## src/rtl/riscv_pkg.sv

```systemverilog
// Shared fetch-path types: data width, boot address, fetch FSM states and queue entry layout.
package riscv_pkg;

   localparam int unsigned XLEN = 32;
   localparam logic [XLEN-1:0] RESET_PC_DEFAULT = 32'h0000_0000;

   typedef enum logic {
      StBoot,
      StRun
   } fetch_state_e;

   typedef struct packed {
      logic [XLEN-1:0] instr;
      logic [XLEN-1:0] pc;
   } fetch_entry_t;

   localparam int unsigned FETCH_ENTRY_W = $bits(fetch_entry_t);

   // Instructions are word aligned; the low two address bits are forced to zero.
   function automatic logic [XLEN-1:0] word_align(input logic [XLEN-1:0] addr);
      return addr & ~XLEN'(3);
   endfunction

endpackage

```

## src/rtl/fetch_fifo.sv

```systemverilog
// Circular fetch queue with simultaneous push/pop and a synchronous flush.
module fetch_fifo #(
   parameter int unsigned Depth = 2,
   parameter int unsigned Width = 64,
   localparam int unsigned CntW = $clog2(Depth + 1),
   localparam int unsigned PtrW = (Depth > 1) ? $clog2(Depth) : 1
) (
   input  logic             clk_i,
   input  logic             rst_i,
   input  logic             flush_i,
   input  logic             push_i,
   input  logic [Width-1:0] wdata_i,
   input  logic             pop_i,
   output logic [Width-1:0] rdata_o,
   output logic [CntW-1:0]  count_o
);

   logic [Width-1:0] mem_q [Depth];
   logic [PtrW-1:0]  wr_ptr_q, wr_ptr_d;
   logic [PtrW-1:0]  rd_ptr_q, rd_ptr_d;
   logic [CntW-1:0]  count_q, count_d;
   logic             full, empty, do_push, do_pop;

   // Depth need not be a power of two, so pointers wrap explicitly.
   function automatic logic [PtrW-1:0] ptr_inc(input logic [PtrW-1:0] ptr);
      return (ptr == PtrW'(Depth - 1)) ? '0 : ptr + PtrW'(1);
   endfunction

   assign empty   = (count_q == '0);
   assign full    = (count_q == CntW'(Depth));
   assign do_pop  = pop_i && !empty;
   assign do_push = push_i && (!full || do_pop);

   // Next-state for pointers and occupancy; flush wins over push/pop.
   always_comb begin
      wr_ptr_d = wr_ptr_q;
      rd_ptr_d = rd_ptr_q;
      count_d  = count_q;
      if (flush_i) begin
         wr_ptr_d = '0;
         rd_ptr_d = '0;
         count_d  = '0;
      end else begin
         if (do_push) wr_ptr_d = ptr_inc(wr_ptr_q);
         if (do_pop)  rd_ptr_d = ptr_inc(rd_ptr_q);
         case ({do_push, do_pop})
            2'b10:   count_d = count_q + CntW'(1);
            2'b01:   count_d = count_q - CntW'(1);
            default: count_d = count_q;
         endcase
      end
   end

   // Pointer and occupancy registers.
   always_ff @(posedge clk_i) begin
      if (rst_i) begin
         wr_ptr_q <= '0;
         rd_ptr_q <= '0;
         count_q  <= '0;
      end else begin
         wr_ptr_q <= wr_ptr_d;
         rd_ptr_q <= rd_ptr_d;
         count_q  <= count_d;
      end
   end

   // Entry storage; payload needs no reset because occupancy gates the read side.
   always_ff @(posedge clk_i) begin
      if (do_push && !flush_i && !rst_i) begin
         mem_q[wr_ptr_q] <= wdata_i;
      end
   end

   assign rdata_o = empty ? '0 : mem_q[rd_ptr_q];
   assign count_o = count_q;

   // The producer's credit check must make a push into a full, non-draining queue impossible.
   a_no_overflow : assert property (@(posedge clk_i) disable iff (rst_i)
      !(push_i && full && !do_pop && !flush_i));

endmodule

```

## src/rtl/instr_fetch.sv

```systemverilog
// Instruction fetch unit: issues word reads, queues responses and hands them to decode.
module instr_fetch
   import riscv_pkg::*;
#(
   parameter logic [XLEN-1:0] RESET_PC = RESET_PC_DEFAULT,
   parameter int unsigned     FQ_DEPTH = 2
) (
   input  logic            clk,
   input  logic            rst,
   input  logic            fetch_en,
   input  logic            redirect_valid,
   input  logic [XLEN-1:0] redirect_pc,
   output logic            imem_rd,
   output logic [XLEN-1:0] imem_addr,
   input  logic [XLEN-1:0] imem_instr,
   output logic            out_valid,
   input  logic            out_ready,
   output logic [XLEN-1:0] out_instr,
   output logic [XLEN-1:0] out_pc
);

   localparam int unsigned CntW = $clog2(FQ_DEPTH + 1);

   fetch_state_e    state_q;
   logic [XLEN-1:0] pc_q;
   logic [XLEN-1:0] resp_pc_q;
   logic            resp_pending_q;
   logic [CntW-1:0] fq_count;
   logic [CntW:0]   occupancy;
   logic            pop, push;
   fetch_entry_t    push_entry, head_entry;

   assign out_valid = !rst && (fq_count != '0) && !redirect_valid;
   assign pop       = out_valid && out_ready;
   assign push      = resp_pending_q && !redirect_valid;

   // Credit check: queued plus in-flight, less what leaves this cycle, must leave room.
   assign occupancy = {1'b0, fq_count} + {{CntW{1'b0}}, resp_pending_q}
                    - {{CntW{1'b0}}, pop};

   assign imem_rd   = !rst && (state_q == StRun) && fetch_en && !redirect_valid
                    && (occupancy < (CntW + 1)'(FQ_DEPTH));
   assign imem_addr = rst ? RESET_PC : pc_q;

   assign push_entry = '{instr: imem_instr, pc: resp_pc_q};
   assign out_instr  = rst ? '0 : head_entry.instr;
   assign out_pc     = rst ? '0 : head_entry.pc;

   // Boot/run sequencing, fetch pc and the one outstanding memory response.
   always_ff @(posedge clk) begin
      if (rst) begin
         state_q        <= StBoot;
         pc_q           <= RESET_PC;
         resp_pending_q <= 1'b0;
         resp_pc_q      <= '0;
      end else begin
         state_q <= StRun;
         if (redirect_valid) begin
            pc_q           <= word_align(redirect_pc);
            resp_pending_q <= 1'b0;
         end else begin
            resp_pending_q <= imem_rd;
            if (imem_rd) begin
               pc_q      <= pc_q + XLEN'(4);
               resp_pc_q <= pc_q;
            end
         end
      end
   end

   fetch_fifo #(
      .Depth (FQ_DEPTH),
      .Width (FETCH_ENTRY_W)
   ) u_fetch_fifo (
      .clk_i   (clk),
      .rst_i   (rst),
      .flush_i (redirect_valid),
      .push_i  (push),
      .wdata_i (push_entry),
      .pop_i   (pop),
      .rdata_o (head_entry),
      .count_o (fq_count)
   );

endmodule
```

## config.mk

```make
export PLATFORM = ihp-sg13g2
export DESIGN_NAME = instr_fetch
export DESIGN_NICKNAME = d
export VERILOG_FILES = /design/src/rtl/riscv_pkg.sv /design/src/rtl/fetch_fifo.sv /design/src/rtl/instr_fetch.sv
export SDC_FILE = /design/constraint.sdc
export NUM_CORES = 1
export LEC_CHECK = 0
export BUFFER_PORTS_ARGS = -buffer_cell sg13g2_buf_2
export CAP_MARGIN = 5
export CORE_MARGIN = 22
export CORE_UTILIZATION = 25
export CTS_BUF_LIST = sg13g2_buf_8
export DETAILED_ROUTE_END_ITERATION = 16
export PLACE_DENSITY_LB_ADDON = 0.05
export SYNTH_ARGS = -nofsm -noshare
export SYNTH_HDL_FRONTEND = slang
export SYNTH_SLANG_ARGS = --single-unit
```

## constraint.sdc

```tcl
create_clock -name clk -period 1.48 [get_ports clk]
set_clock_uncertainty 0.05 [all_clocks]
set_input_delay 0 -clock clk [delete_from_list [all_inputs] [get_ports clk]]
set_output_delay 0 -clock clk [all_outputs]
set_load 0.1 [all_outputs]
```

## ihp-sg13g2_excerpts/config.mk

```make
# From ihp-sg13g2/config.mk (excerpt)
# A value set with ?= is a default, which the design's own settings replace.
export DONT_USE_CELLS += \
sg13g2_lgcp_1 \
sg13g2_sighold \
sg13g2_slgcp_1 \
sg13g2_dfrbp_2
export CORE_MARGIN ?= 17.5
export PLACE_DENSITY ?= 0.65
export MIN_ROUTING_LAYER    ?= Metal2
export MAX_ROUTING_LAYER    ?= Metal5
```

## ihp-sg13g2_excerpts/tech.lef

```lef
# From ihp-sg13g2/lef/sg13g2_tech.lef (excerpt)
LAYER Metal1
  TYPE ROUTING ;
  DIRECTION HORIZONTAL ;
  PITCH 0.42 ;
  WIDTH 0.16 ;
END Metal1
LAYER Metal2
  TYPE ROUTING ;
  DIRECTION VERTICAL ;
  PITCH 0.48 ;
  WIDTH 0.20 ;
END Metal2
LAYER Metal3
  TYPE ROUTING ;
  DIRECTION HORIZONTAL ;
  PITCH 0.42 ;
  WIDTH 0.20 ;
END Metal3
LAYER Metal4
  TYPE ROUTING ;
  DIRECTION VERTICAL ;
  PITCH 0.48 ;
  WIDTH 0.20 ;
END Metal4
LAYER Metal5
  TYPE ROUTING ;
  DIRECTION HORIZONTAL ;
  PITCH 0.42 ;
  WIDTH 0.20 ;
END Metal5
# From ihp-sg13g2/lef/sg13g2_stdcell.lef (excerpt)
SITE CoreSite
  CLASS CORE ;
  SIZE 0.48 BY 3.78 ;
END CoreSite
```

## ihp-sg13g2_excerpts/setRC.tcl

```tcl
# From ihp-sg13g2/setRC.tcl (excerpt)
# Resistance in kohm and capacitance in pF, per um of wire. Final timing uses extracted values instead.
set_layer_rc -layer Metal2 -resistance 2.53519E-03 -capacitance 1.69121E-04
set_layer_rc -layer Metal3 -resistance 1.54329E-03 -capacitance 1.82832E-04
set_layer_rc -layer Metal4 -resistance 6.31424E-04 -capacitance 1.66454E-04
set_layer_rc -layer Metal5 -resistance 6.84051E-04 -capacitance 8.57431E-05
set_wire_rc -signal -resistance 2.07259E-03 -capacitance 1.73072E-04
set_wire_rc -clock -resistance 2.48603E-03 -capacitance 1.44812E-04
```

## ihp-sg13g2_excerpts/cells.lib

```liberty
/* Parts of the Liberty data used for synthesis and timing (excerpt, values as in the source).
   Cells: for some kinds of gate, the type with the most total area after synthesis of the first
   run. It also covers part of the worst setup path after layout of the first run. Delay tables are
   given for some arcs of that path. Everything else is left out. */
/* ihp-sg13g2/lib/sg13g2_stdcell_typ_1p20V_25C.lib */
library (sg13g2_stdcell_typ_1p20V_25C) {
  delay_model : table_lookup;
  capacitive_load_unit (1,pf);
  leakage_power_unit : "1pW";
  time_unit : "1ns";
  voltage_unit : "1V";
  nom_temperature : 25;
  nom_voltage : 1.2;
  operating_conditions (sg13g2_stdcell_typ_1p20V_25C) {
    process : 1;
    temperature : 25;
    voltage : 1.2;
  }
  lu_table_template (TIMING_DELAY_7x7ds1) {
    variable_1 : input_net_transition;
    variable_2 : total_output_net_capacitance;
  }
  cell (sg13g2_a21oi_1) {
    area : 9.072;
    cell_leakage_power : 114.477;
    pin (Y) {
      direction : "output";
      function : "!((A1*A2)+B1)";
      timing () {
        related_pin : "A2";
        timing_sense : negative_unate;
        timing_type : combinational;
        cell_rise (TIMING_DELAY_7x7ds1) {
          index_1 ("0.0186, 0.0966, 0.174, 0.3294, 0.6408, 1.263, 2.5074");
          index_2 ("0.001, 0.0234, 0.039, 0.0648, 0.108, 0.18, 0.3");
          values ( \
            "0.0549455, 0.186451, 0.276798, 0.42621, 0.675843, 1.09195, 1.7847", \
            "0.0831245, 0.219637, 0.310125, 0.459486, 0.709508, 1.12567, 1.81979", \
            "0.100136, 0.247476, 0.338835, 0.488364, 0.738427, 1.15533, 1.84734", \
            "0.12236, 0.296557, 0.393826, 0.546295, 0.796906, 1.21322, 1.90683", \
            "0.149599, 0.375366, 0.487611, 0.654506, 0.914106, 1.33362, 2.02739", \
            "0.180584, 0.486707, 0.627909, 0.826543, 1.11728, 1.56075, 2.26428", \
            "0.221985, 0.635455, 0.826465, 1.08257, 1.43728, 1.94731, 2.70578" \
          );
        }
      }
    }
    pin (A1) {
      direction : "input";
      capacitance : 0.00301392;
    }
    pin (A2) {
      direction : "input";
      capacitance : 0.00304949;
    }
    pin (B1) {
      direction : "input";
      capacitance : 0.00287829;
    }
  }
  cell (sg13g2_buf_8) {
    area : 23.5872;
    pin (X) {
      direction : "output";
      function : "A";
      timing () {
        related_pin : "A";
        timing_sense : positive_unate;
        timing_type : combinational;
        cell_rise (TIMING_DELAY_7x7ds1) {
          index_1 ("0.0186, 0.0966, 0.174, 0.3294, 0.6408, 1.263, 2.5074");
          index_2 ("0.001, 0.1872, 0.312, 0.5184, 0.864, 1.44, 2.4");
          values ( \
            "0.0558704, 0.128711, 0.172578, 0.244419, 0.365035, 0.565099, 0.898737", \
            "0.0936785, 0.167695, 0.211413, 0.283443, 0.403843, 0.604508, 0.938082", \
            "0.118276, 0.194256, 0.23788, 0.309986, 0.430223, 0.630608, 0.964049", \
            "0.153844, 0.234287, 0.277558, 0.348997, 0.468887, 0.668695, 1.00243", \
            "0.202884, 0.292883, 0.335451, 0.406911, 0.526009, 0.725633, 1.05896", \
            "0.269509, 0.377137, 0.419155, 0.489546, 0.608051, 0.806617, 1.13888", \
            "0.359444, 0.487487, 0.536873, 0.606497, 0.725066, 0.923544, 1.25452" \
          );
        }
      }
    }
    pin (A) {
      direction : "input";
      capacitance : 0.00856578;
    }
  }
  cell (sg13g2_dfrbpq_1) {
    area : 48.9888;
    cell_leakage_power : 510.516;
    pin (Q) {
      direction : "output";
      function : "IQ";
    }
    pin (CLK) {
      direction : "input";
      capacitance : 0.00276968;
    }
    pin (D) {
      direction : "input";
      capacitance : 0.00141962;
    }
    pin (RESET_B) {
      direction : "input";
      capacitance : 0.00508666;
    }
    ff (IQ,IQN) {
      clear : "RESET_B'";
      clocked_on : "CLK";
      next_state : "D";
    }
  }
  cell (sg13g2_mux2_1) {
    area : 18.144;
    cell_leakage_power : 246.339;
    pin (X) {
      direction : "output";
      function : "(!S*A0)+(S*A1)";
    }
    pin (A0) {
      direction : "input";
      capacitance : 0.00278055;
    }
    pin (A1) {
      direction : "input";
      capacitance : 0.00288461;
    }
    pin (S) {
      direction : "input";
      capacitance : 0.00505031;
    }
  }
  cell (sg13g2_nor2b_1) {
    area : 9.072;
    cell_leakage_power : 130.258;
    pin (Y) {
      direction : "output";
      function : "!(A+!B_N)";
    }
    pin (A) {
      direction : "input";
      capacitance : 0.00292348;
    }
    pin (B_N) {
      direction : "input";
      capacitance : 0.00226593;
    }
  }
  cell (sg13g2_nor4_2) {
    area : 21.7728;
    pin (Y) {
      direction : "output";
      function : "!(A+B+C+D)";
      timing () {
        related_pin : "B";
        timing_sense : negative_unate;
        timing_type : combinational;
        cell_rise (TIMING_DELAY_7x7ds1) {
          index_1 ("0.0186, 0.0966, 0.174, 0.3294, 0.6408, 1.263, 2.5074");
          index_2 ("0.001, 0.0468, 0.078, 0.1296, 0.216, 0.36, 0.6");
          values ( \
            "0.106402, 0.381209, 0.565723, 0.870422, 1.38039, 2.23012, 3.64633", \
            "0.131772, 0.407908, 0.592791, 0.898184, 1.40872, 2.25888, 3.6756", \
            "0.148284, 0.429142, 0.614416, 0.91995, 1.43094, 2.28123, 3.69725", \
            "0.171035, 0.469407, 0.655678, 0.961455, 1.47611, 2.32276, 3.73989", \
            "0.198486, 0.541047, 0.735455, 1.04524, 1.55715, 2.40812, 3.82583", \
            "0.229612, 0.652975, 0.869757, 1.19948, 1.724, 2.5772, 3.99471", \
            "0.283305, 0.82364, 1.08197, 1.45514, 2.02385, 2.90841, 4.33699" \
          );
        }
      }
    }
    pin (A) {
      direction : "input";
      capacitance : 0.00575888;
    }
    pin (B) {
      direction : "input";
      capacitance : 0.00571716;
    }
    pin (C) {
      direction : "input";
      capacitance : 0.00567206;
    }
    pin (D) {
      direction : "input";
      capacitance : 0.00553397;
    }
  }
}
```

# The excerpt's cells in the synthesized netlist of the first run

Cells by type:

| cell type        | count | total area (µm²) |
|---|---|---|
| dfrbpq_1         | 191   | 9356.9 |
| mux2_1           | 126   | 2286.1 |
| a21oi_1          | 113   | 1025.1 |
| nor2b_1          | 90    | 816.5 |
| buf_8            | 4     | 94.3 |
| nor4_2           | 1     | 21.8 |
| other types (30) | 374   | 3171.5 |
| all cells        | 899   | 16772.3 |

# Cell delays on the worst setup path of the routed design of the first run

With extracted wires. A load is pins plus wire; the timer also models wire resistance, so a delay can differ from the table's value at that load.

Kind: reg2reg
Clock arrival at the launching flip-flop: 0.3152 ns

Arcs:

| cell type | timing arc | edges        | wire delay to the input (ns) | slew at the input (ns) | fanout | load (pF) | arc delay (ns) |
|---|---|---|---|---|---|---|---|
| dfrbpq_1  | CLK to Q   | rise to rise | 0.0000                       | 0.0293                 | 2      | 0.0067    | 0.1782 |
| and4_2    | C to X     | rise to rise | 0.0001                       | 0.0378                 | 4      | 0.0152    | 0.2019 |
| nand3_1   | C to Y     | rise to fall | 0.0002                       | 0.0636                 | 2      | 0.0191    | 0.1837 |
| nor4_2    | B to Y     | fall to rise | 0.0005                       | 0.1848                 | 1      | 0.0092    | 0.2001 |
| buf_8     | A to X     | rise to rise | 0.0001                       | 0.1532                 | 8      | 0.0457    | 0.1295 |
| nand4_1   | D to Y     | rise to fall | 0.0007                       | 0.0402                 | 1      | 0.0064    | 0.1334 |
| xor2_1    | B to X     | fall to fall | 0.0001                       | 0.1152                 | 1      | 0.0037    | 0.1248 |
| a21oi_1   | A2 to Y    | fall to rise | 0.0000                       | 0.0584                 | 1      | 0.0019    | 0.0749 |

Arrival: 1.5434 ns
Data required time: 1.6185 ns
Path slack: 0.0751 ns

==> results_dict.tcl, run 1 <==
set metrics [dict create \
    p_leak_nw 2780 \
    final_util_pct 37.8 \
    crit_type "register to register" \
    area_delta_synth_final_pct 49.8 \
    hold_class "primary input to register" \
    whs_endpoint "pc_q[20]$_SDFFE_PP0P_" \
    grt-busiest-layer "Metal2" \
    timing.rr.start "pc_q[4]$_SDFFE_PP0P_" \
    hold_viol 0 \
    slew_violations 0 \
    worst_ep_required_time_ps 1620 \
    ys_top_cells_by_count "dfrbpq_1, mux2_1, a21oi_1" \
    gp_congestion 0.526 \
    hold_depth 4 \
    timing.critical_path.cells "and4_2 -> nand3_1 -> nor4_2 -> buf_8 -> nand4_1 -> xor2_1 -> a21oi_1" \
    power_frac_comb_pct 9.1 \
    drive_gt1_share_pct 22.9 \
    clockBufferDepth 3 \
    coreArea_sq_mm 0.0665 \
    rows 68 \
    drc 0 \
    die_h_microns 303 \
    max-vdd-ir-drop_mv 8.49 \
    cpMaxStageDelayCell "and4_2" \
    diodes 0 \
    max_freq_mhz 712 \
    p_sw_mw 2.19 \
    yosys_warnings 1 \
    track_usage_pct 5.61 \
    grt_pass1_wl_mm 58.4 \
    relSlewSlack_pct 87.0 \
    io_pins 167 \
    grt.overflow.total 0 \
    clkTransAtPathRegs_ps 30 \
    ys_seq_area_share_pct 55.8 \
    p_seq_share_pct 59.7 \
    critPathMaxStageDelay_ps 200 \
    worst_slew_pin_slew_ps 326 \
    power_mw 12.6 \
    h-tree-depth 5 \
    critPathTopFamily "simple AND/OR/NAND/NOR gates" \
    path_buf_inv 1 \
    die_x_microns 303 \
    sw_frac_of_total_pct 17.4 \
    dieArea_sq_mm 0.0918 \
    route.vias.total 7218 \
    n_fill_cell 4196 \
    grt_use_metal2_pct 12.5 \
    cellPowerDensity_mw_per_mm2 501 \
    grt_max_degree 17 \
    postRouteAntennaNets 0 \
    r2r_setup_slack_ps 80 \
    synthCells 899 \
    finalWorstSetupSlack_ps 75.1 \
    synth_top_area_share_pct 55.8 \
    finalCritPeriodShare_pct 94.9 \
    path_max_fanout 8 \
    yosys_register_bits 191 \
    worst_setup_path_start_kind "register" \
    drtIter0Drc 203 \
    synth-main-ff-cell "dfrbpq_1" \
    period_needed_ps 1400 \
    post-place-ws_ps 73.6 \
    io_buffers 160 \
    metal3_usage_pct 10.1 \
    nNetsFinal 1496 \
    worstHoldStart "redirect_pc[20]" \
    seq_area_sq_mm 0.00936 \
    num_tap_cells 0 \
    syn_avg_cell_area_sq_um 18.7 \
    synth_most_common_cell "dfrbpq_1" \
    rsz0062_at_grt "yes" \
    reg2reg_depth 7 \
    syn_area_sq_mm 0.0168 \
    outcome "finished with violations" \
    grt_pass1_vias 8112 \
    viasPerCell 5.06 \
    grt_antenna_before_repair 0 \
    wl_per_cell_microns 27.3 \
    first_pass_iters 4 \
    multi_input_area_sq_mm 0.00694 \
    synth_top_area_cell "dfrbpq_1" \
    routed_wl_mm 38.9 \
    synthTopCellsByArea "dfrbpq_1, mux2_1, a21oi_1" \
    metal4_usage_pct 0 \
    synth_cell_types 36 \
    pwr-share-clk_pct 31.1 \
    cts_sinks 191 \
    drv_fanout 1 \
    arrival_ps 1540 \
    clk_latency_ps 320 \
    post-dp-hpwl_mm 30.4 \
    clockRootBuffer "buf_8" \
    cts_buffers 49 \
    internal-power_mw 10.4 \
    cp-end-kind "register" \
    cts_tree "built" \
    r2r-end "pc_q[27]$_SDFFE_PP0P_" \
    max_cap_viol_count 0 \
    setup_viol 0 \
    start_util_pct 25.2 \
    violations "max-fanout violations" \
]
==> layout make-up <==
type | count | area share [%]
clock buffer | 49 | 4.60
clock inverter | 1 | 0.0217
inverter | 10 | 0.224
multi-input combinational | 621 | 27.6
sequential | 191 | 37.2
tie | 195 | 5.63
timing repair buffer | 359 | 24.7
==> power groups by stage <==
| stage | logic [mW] | registers [mW] | clock network, mW |
|---|---|---|---|
| final | 1.15 | 7.52 | 3.92 |
| after global routing | 1.26 | 7.54 | 4.27 |
| after CTS | 1.16 | 7.52 | 4.05 |
| after detailed placement | 1.01 | 7.58 | 0 |
| after global placement | 1.01 | 7.58 | 0 |
| after floorplan | 0.716 | 7.56 | 0 |
==> per-stage QoR <==
step	instances	instance area (sq um)	setup TNS [ps]	hold WS [ps]
6_report	1426	25100	0	188
5_1_grt	1426	25100	-80.1	150
4_1_cts	1422	25000	-44.3	148
3_5_place_dp	1306	22400	0	129
3_3_place_gp	1306	22400	0	126
2_1_floorplan	1092	18200	0	45.6
==> sequential cells by signal, indices dropped and copies added, names as in the netlist, named ones only <==
signal / flops
u_fetch_fifo.count_o: 2
u_fetch_fifo.wr_ptr_q: 1
pc_q: 30
u_fetch_fifo.mem_q: 124
resp_pc_q: 30
u_fetch_fifo.rd_ptr_q: 1
state_q: 1
resp_pending_q: 1
==> kinds of logic after synthesis <==
family / after synthesis / synth area share (%)
mux: 126 / 13.6
xor+xnor: 18 / 1.56
buf+inv: 85 / 4.22
flops: 191 / 55.8
simple gates: 328 / 16.5
other cells: 2 / 0.0865
compound gates: 149 / 8.23
==> cells in the final DEF, fill, tap and decap left out, types with 59 or more instances in the layout <==
cell / netlist / routed
tiehi: 1 / 191
nand2_1: 77 / 77
buf_8: 4 / 65
buf_1: 57 / 90
a21oi_1: 113 / 113
buf_2: 11 / 110
buf_16: 0 / 64
dlygate4sd3_1: 0 / 66
nor2_2: 0 / 59
mux2_1: 126 / 126
dfrbpq_1: 191 / 189
nor2b_1: 90 / 89
==> tightest hold or removal path: cells and delay by family <==
kind / cells / cell delay, ps
and+or+nand+nor: 1 / 40
AOI/OAI and AO/OA: 1 / 40
buffers and inverters: 2 / 430
==> routing by layer <==
metal / up-vias / wire length, microns
Metal1: 4037 / -
Metal2: 3154 / 19700
Metal3: 25 / 19100
Metal4: 2 / 149
Metal5: - / 4
==> timing repair <==
item                                    in CTS  in global routing
hold buffers                                66                  0
endpoints found under the setup margin      62                 82
hold endpoints to repair                    99                  0
pin swaps                                   21                 19
setup buffers                                0                  4
gates resized for setup                     77                 21
==> how the worst max path moves through the flow <==
stage / from / end / slack (ps) / depth (start not counted)
detailed placement: pc_q[5]$_SDFFE_PP0P_ / pc_q[31]$_SDFFE_PP0P_ / 70 / 7
finish: pc_q[4]$_SDFFE_PP0P_ / pc_q[27]$_SDFFE_PP0P_ / 80 / 7
global placement: pc_q[5]$_SDFFE_PP0P_ / pc_q[31]$_SDFFE_PP0P_ / 70 / 7
floorplan: u_fetch_fifo.count_o[1]$_SDFFE_PP0P_ / out_instr[0] / 80 / 6
global route: pc_q[5]$_SDFFE_PP0P_ / pc_q[31]$_SDFFE_PP0P_ / -30 / 7
CTS: u_fetch_fifo.count_o[0]$_SDFFE_PP0P_ / out_pc[15] / -20 / 6
Power figures use the tool's default switching activity.
==> run 2, diff against run 1 <==
SKIP_CTS_REPAIR_TIMING = 1   (was unset)
SYNTH_HIERARCHICAL = 1   (was unset)
clock period = 1.14 ns   (was 1.48 ns; I/O delays follow)
==> results_dict.tcl, run 2 <==
set metrics [dict create \
    crit_type "register to register" \
    rsz0062_at_grt "yes" \
    drv_fanout 1 \
    clockRootBuffer "buf_8" \
    arrival_ps 1550 \
    cts_tree "built" \
    critPathMaxStageDelay_ps 250 \
    ys_top_cells_by_count "dfrbpq_1, nand2_1, mux2_1" \
    numPlacedInstances 1490 \
    placed_cell_area_sq_mm 0.0263 \
    grt_max_degree 17 \
    yosys_warnings 4 \
    synth_most_common_cell "dfrbpq_1" \
    max-vdd-ir-drop_mv 12.3 \
    critPathTopFamily "simple AND/OR/NAND/NOR gates" \
    finalCritPeriodShare_pct 123 \
    cellPowerDensity_mw_per_mm2 525 \
    period_needed_ps 1410 \
    setup_viol 253 \
    synth-main-ff-cell "dfrbpq_1" \
    track_usage_pct 5.74 \
    grt.overflow.total 0 \
    worstHoldStart "redirect_valid" \
    worst_setup_path_start_kind "register" \
    timing.setup.tns_ps -48150 \
    synth_cell_types 38 \
    cts_buffers 49 \
    cpMaxStageDelayCell "or4_1" \
    timing.critical_path.cells "buf_1 -> nor2_2 -> nor2b_2 -> and2_2 -> o21ai_1 -> or4_1 -> buf_8 -> buf_16 -> buf_8 -> mux2_1" \
    violations "max-fanout violations, negative setup slack" \
    hold_class "primary input to register" \
    final_common_cell "tiehi" \
    wl_per_cell_microns 26.6 \
    timing.rr.start "u_fetch_fifo/count_o[0]$_SDFFE_PP0P_" \
    path_max_fanout 8 \
    worst_slew_pin_slew_ps 270 \
    num_tap_cells 0 \
    whs_ps 37.4 \
    syn_avg_cell_area_sq_um 18.2 \
    route.vias.total 8283 \
    relSlewSlack_pct 89.2 \
    h-tree-depth 5 \
    crit_top_cell "buf_8" \
    outcome "finished with violations" \
    coreArea_sq_mm 0.0725 \
    path_buf_inv 4 \
    io_buffers 162 \
    cts_sinks 195 \
    final_cell_mix "tiehi, dfrbpq_1, mux2_1, buf_16, buf_1" \
    die_x_microns 315 \
    drtIter0Drc 246 \
    synthCells 1004 \
    drc 0 \
    nNetsFinal 1716 \
    max_cap_viol_count 0 \
    rows 71 \
    crit_start "u_fetch_fifo/count_o[0]$_SDFFE_PP0P_" \
    reg_top3 "u_fetch_fifo/mem_q: 128 flops, pc_q: 30 flops, resp_pc_q: 30 flops" \
    largest_reg_flops 128 \
    synthTopCellsByArea "dfrbpq_1, mux2_1, a21oi_1" \
    n_fill_cell 4356 \
    synth_top_area_cell "dfrbpq_1" \
    post-dp-hpwl_mm 34.2 \
    finalWorstSetupSlack_ps -265 \
    hold_viol 0 \
    gp_congestion 0.514 \
    slew_violations 0 \
    final_util_pct 42.2 \
    viasPerCell 5.02 \
    clk_latency_ps 320 \
    start_util_pct 25.2 \
    yosys_register_bits 195 \
    syn_area_sq_mm 0.0183 \
    postRouteAntennaNets 0 \
    routed_wl_mm 43.9 \
    p_leak_nw 2930 \
    grt_antenna_before_repair 0 \
    dieArea_sq_mm 0.0990 \
    die_h_microns 315 \
    clkTransAtPathRegs_ps 30 \
    io_pins 167 \
    synth_top_area_share_pct 52.2 \
    diodes 0 \
    clockBufferDepth 3 \
    first_pass_iters 4 \
    top_register "u_fetch_fifo/mem_q" \
    postLayoutCellArea_sq_mm 0.0306 \
    drive_gt1_share_pct 35.3 \
    worst_ep_required_time_ps 1280 \
    max_freq_mhz 712 \
    grt_pass1_wl_mm 64.0 \
    area_delta_synth_final_pct 67.3 \
    grt_pass1_vias 8864 \
    ys_seq_area_share_pct 52.2 \
    final_cells 1649 \
    cp-end-kind "register" \
]
-- run 2: worst paths after layout --
kind,to,slack [ps],cells after the start
worst max-delay path,u_fetch_fifo/mem_q[0][50]$_DFFE_PP_,-270,10
worst min-delay path,pc_q[12]$_SDFFE_PP0P_,40,5
worst max register to register,u_fetch_fifo/mem_q[0][50]$_DFFE_PP_,-270,10
worst min register to register,resp_pc_q[15]$_SDFFE_PP0P_,260,2
-- run 2: per-stage QoR --
step / power (mW) / setup WS [ps]
after floorplan: 10.3 / -507
after global placement: 10.7 / -273
after detailed placement: 10.7 / -359
after CTS: 16.0 / -488
after global routing: 16.6 / -365
final: 16.1 / -265
-- run 2: routing by layer --
metal   vias to the layer above  wire length [microns]  global-route usage, %
Metal2                     3646                  22400                   12.9
Metal1                     4612                      -                      -
Metal3                       25                  21300                   10.3
Metal5                        -                      0                      0
Metal4                        0                    179                      0
-- run 2: cells by family after synthesis --
logic type	count (synthesis)	share of synthesized area, %
AND/OR/NAND/NOR	394	18.4
AO/OA/AOI/OAI	170	8.72
other	3	0.119
buffers and inverters	101	6.76
flip-flops	195	52.2
multiplexers	133	13.2
XOR/XNOR	8	0.634
-- run 2: layout make-up --
cell class                 count  area [sq um]  area share (%)
timing repair buffer         482          9880            32.3
sequential                   195          9560            31.2
multi-input combinational    705          8460            27.6
tie                          201          1460            4.76
clock buffer                  49          1160            3.77
inverter                      13          85.3           0.278
clock inverter                 4          21.8          0.0711
-- run 2: worst reg2reg max path: stages (launching register included) --
cell,delay (ps)
dfrbpq_2,200
buf_1,80
nor2_2,40
nor2b_2,50
and2_2,110
o21ai_1,80
or4_1,250
buf_8,120
buf_16,80
buf_8,80
mux2_1,130
-- run 2: power by group --
part	internal (mW)	switching, mW	total, mW
clock network	3.16	2.01	5.18
registers	9.56	0.0790	9.64
logic	0.627	0.635	1.26
total	13.3	2.73	16.1
==> run 3, diff against run 2 <==
clock period = 1.5 ns   (was 1.14 ns; I/O delays follow)
==> results_dict.tcl, run 3 (synthesis results as in run 2) <==
set metrics [dict create \
    clockBufferDepth 3 \
    final_common_cell "tiehi" \
    slew_violations 0 \
    drv_fanout 1 \
    die_x_microns 315 \
    reg_top3 "u_fetch_fifo/mem_q: 128 flops, pc_q: 30 flops, resp_pc_q: 30 flops" \
    post-dp-hpwl_mm 33.7 \
    grt.overflow.total 0 \
    r2r-end "pc_q[12]$_SDFFE_PP0P_" \
    worst_ep_required_time_ps 1650 \
    cts_buffers 49 \
    first_pass_iters 4 \
    arrival_ps 1560 \
    final_util_pct 36.2 \
    rsz0062_at_grt "yes" \
    n_fill_cell 4670 \
    clockRootBuffer "buf_8" \
    metal2Wirelength_mm 21.0 \
    cellPowerDensity_mw_per_mm2 458 \
    grt_max_degree 17 \
    rows 71 \
    reg2reg_depth 9 \
    max_cap_viol_count 0 \
    final_cell_mix "tiehi, dfrbpq_1, nand2_1, mux2_1, buf_2" \
    die_h_microns 315 \
    postLayoutCellArea_sq_mm 0.0262 \
    p_leak_nw 3080 \
    drive_gt1_share_pct 22.7 \
    whs_endpoint "resp_pending_q$_SDFF_PP0_" \
    hold_depth 5 \
    whs_ps 40.0 \
    coreArea_sq_mm 0.0725 \
    routed-wl-metal4_microns 45 \
    cts_tree "built" \
    postRouteAntennaNets 0 \
    grt_pass1_wl_mm 62.8 \
    clkTransAtPathRegs_ps 30 \
    post-place-ws_ps 36.0 \
    largest_reg_flops 128 \
    finalWorstSetupSlack_ps 86.0 \
    io_buffers 162 \
    h-tree-depth 5 \
    route.vias.total 7994 \
    hold_viol 0 \
    max-vdd-ir-drop_mv 5.49 \
    top_register "u_fetch_fifo/mem_q" \
    cp-end-kind "register" \
    worstHoldStart "fetch_en" \
    path_max_fanout 8 \
    violations "max-fanout violations" \
    timing.rr.start "u_fetch_fifo/count_o[0]$_SDFFE_PP0P_" \
    r2r_setup_slack_ps 100 \
    routed_wl_mm 42.7 \
    cpMaxStageDelayCell "dlygate4sd3_1" \
    dieArea_sq_mm 0.0990 \
    num_tap_cells 0 \
    nNetsFinal 1631 \
    multi_input_area_sq_mm 0.00772 \
    outcome "finished with violations" \
    grt_antenna_before_repair 0 \
    hold_class "primary input to register" \
    wl_per_cell_microns 27.3 \
    metal3_length_mm 21.6 \
    start_util_pct 25.2 \
    viasPerCell 5.11 \
    finalCritPeriodShare_pct 94.3 \
    worst_setup_path_start_kind "primary input" \
    clk_latency_ps 320 \
    diodes 0 \
    crit_type "primary input to register" \
    drc 0 \
    crit_top_cell "buf_2" \
    placed_cell_area_sq_mm 0.0234 \
    drtIter0Drc 254 \
    relSlewSlack_pct 89.5 \
    timing.critical_path.cells "dlygate4sd3_1 -> buf_2 -> nor2_2 -> nor2b_2 -> and2_2 -> o21ai_1 -> or4_1 -> buf_1 -> buf_8 -> buf_2 -> mux2_1" \
    max_freq_mhz 707 \
    period_needed_ps 1410 \
    io_pins 167 \
    seq_area_sq_mm 0.00956 \
    cts_sinks 195 \
    worst_slew_pin_slew_ps 263 \
    track_usage_pct 5.65 \
    grt_pass1_vias 8639 \
    critPathMaxStageDelay_ps 360 \
    gp_congestion 0.521 \
    power_mw 12.0 \
    setup_viol 0 \
    area_delta_synth_final_pct 43.2 \
]
run 3: metal layers:
layer	global-route usage [%]	vias to the layer above	part of all wire [%]
Metal1	-	4442	-
Metal2	12.1	3532	49
Metal3	10.6	20	51
Metal4	0	0	0.11
Metal5	0	-	0
run 3: through the flow:
step / setup TNS (ps) / cells
final: 0 / 1565
after global placement: -0.429 / 1439
after global routing: -24.6 / 1565
after floorplan: -10910 / 1202
after CTS: -8430 / 1493
after detailed placement: 0 / 1439
run 3: worst max-delay path by stage:
stage / from / to / slack [ps] / depth (start not counted)
after floorplan: u_fetch_fifo/count_o[1]$_SDFFE_PP0P_ / u_fetch_fifo/mem_q[0][10]$_DFFE_PP_ / -150 / 9
after global placement: rst / out_instr[2] / -0.4 / 8
after detailed placement: rst / out_instr[2] / 40 / 8
after CTS: u_fetch_fifo/count_o[0]$_SDFFE_PP0P_ / out_instr[2] / -250 / 7
after global routing: register / out_pc[12] / -20 / 7
final: redirect_valid / u_fetch_fifo/mem_q[0][53]$_DFFE_PP_ / 90 / 11
run 3: cell type report:
type                    instances  area share, %
clock buffers                  49           4.41
repair buffers                397           23.8
tie cells                     201           5.56
clock inverters                 5          0.104
multi-input cells             705           29.4
flip-flops and latches        195           36.4
inverters                      13          0.291
run 3: power breakdown:
group	switching (mW)	internal, mW	total (mW)
logic	0.421	0.345	0.766
registers	0.0649	7.26	7.33
clock network	1.52	2.40	3.93
total	2.01	10.0	12.0
run 3: critical path: cells and delay by family:
family / cells / cell delay (ps)
simple gates: 4 / 550
compound gates: 1 / 70
mux: 1 / 150
buf+inv: 5 / 790
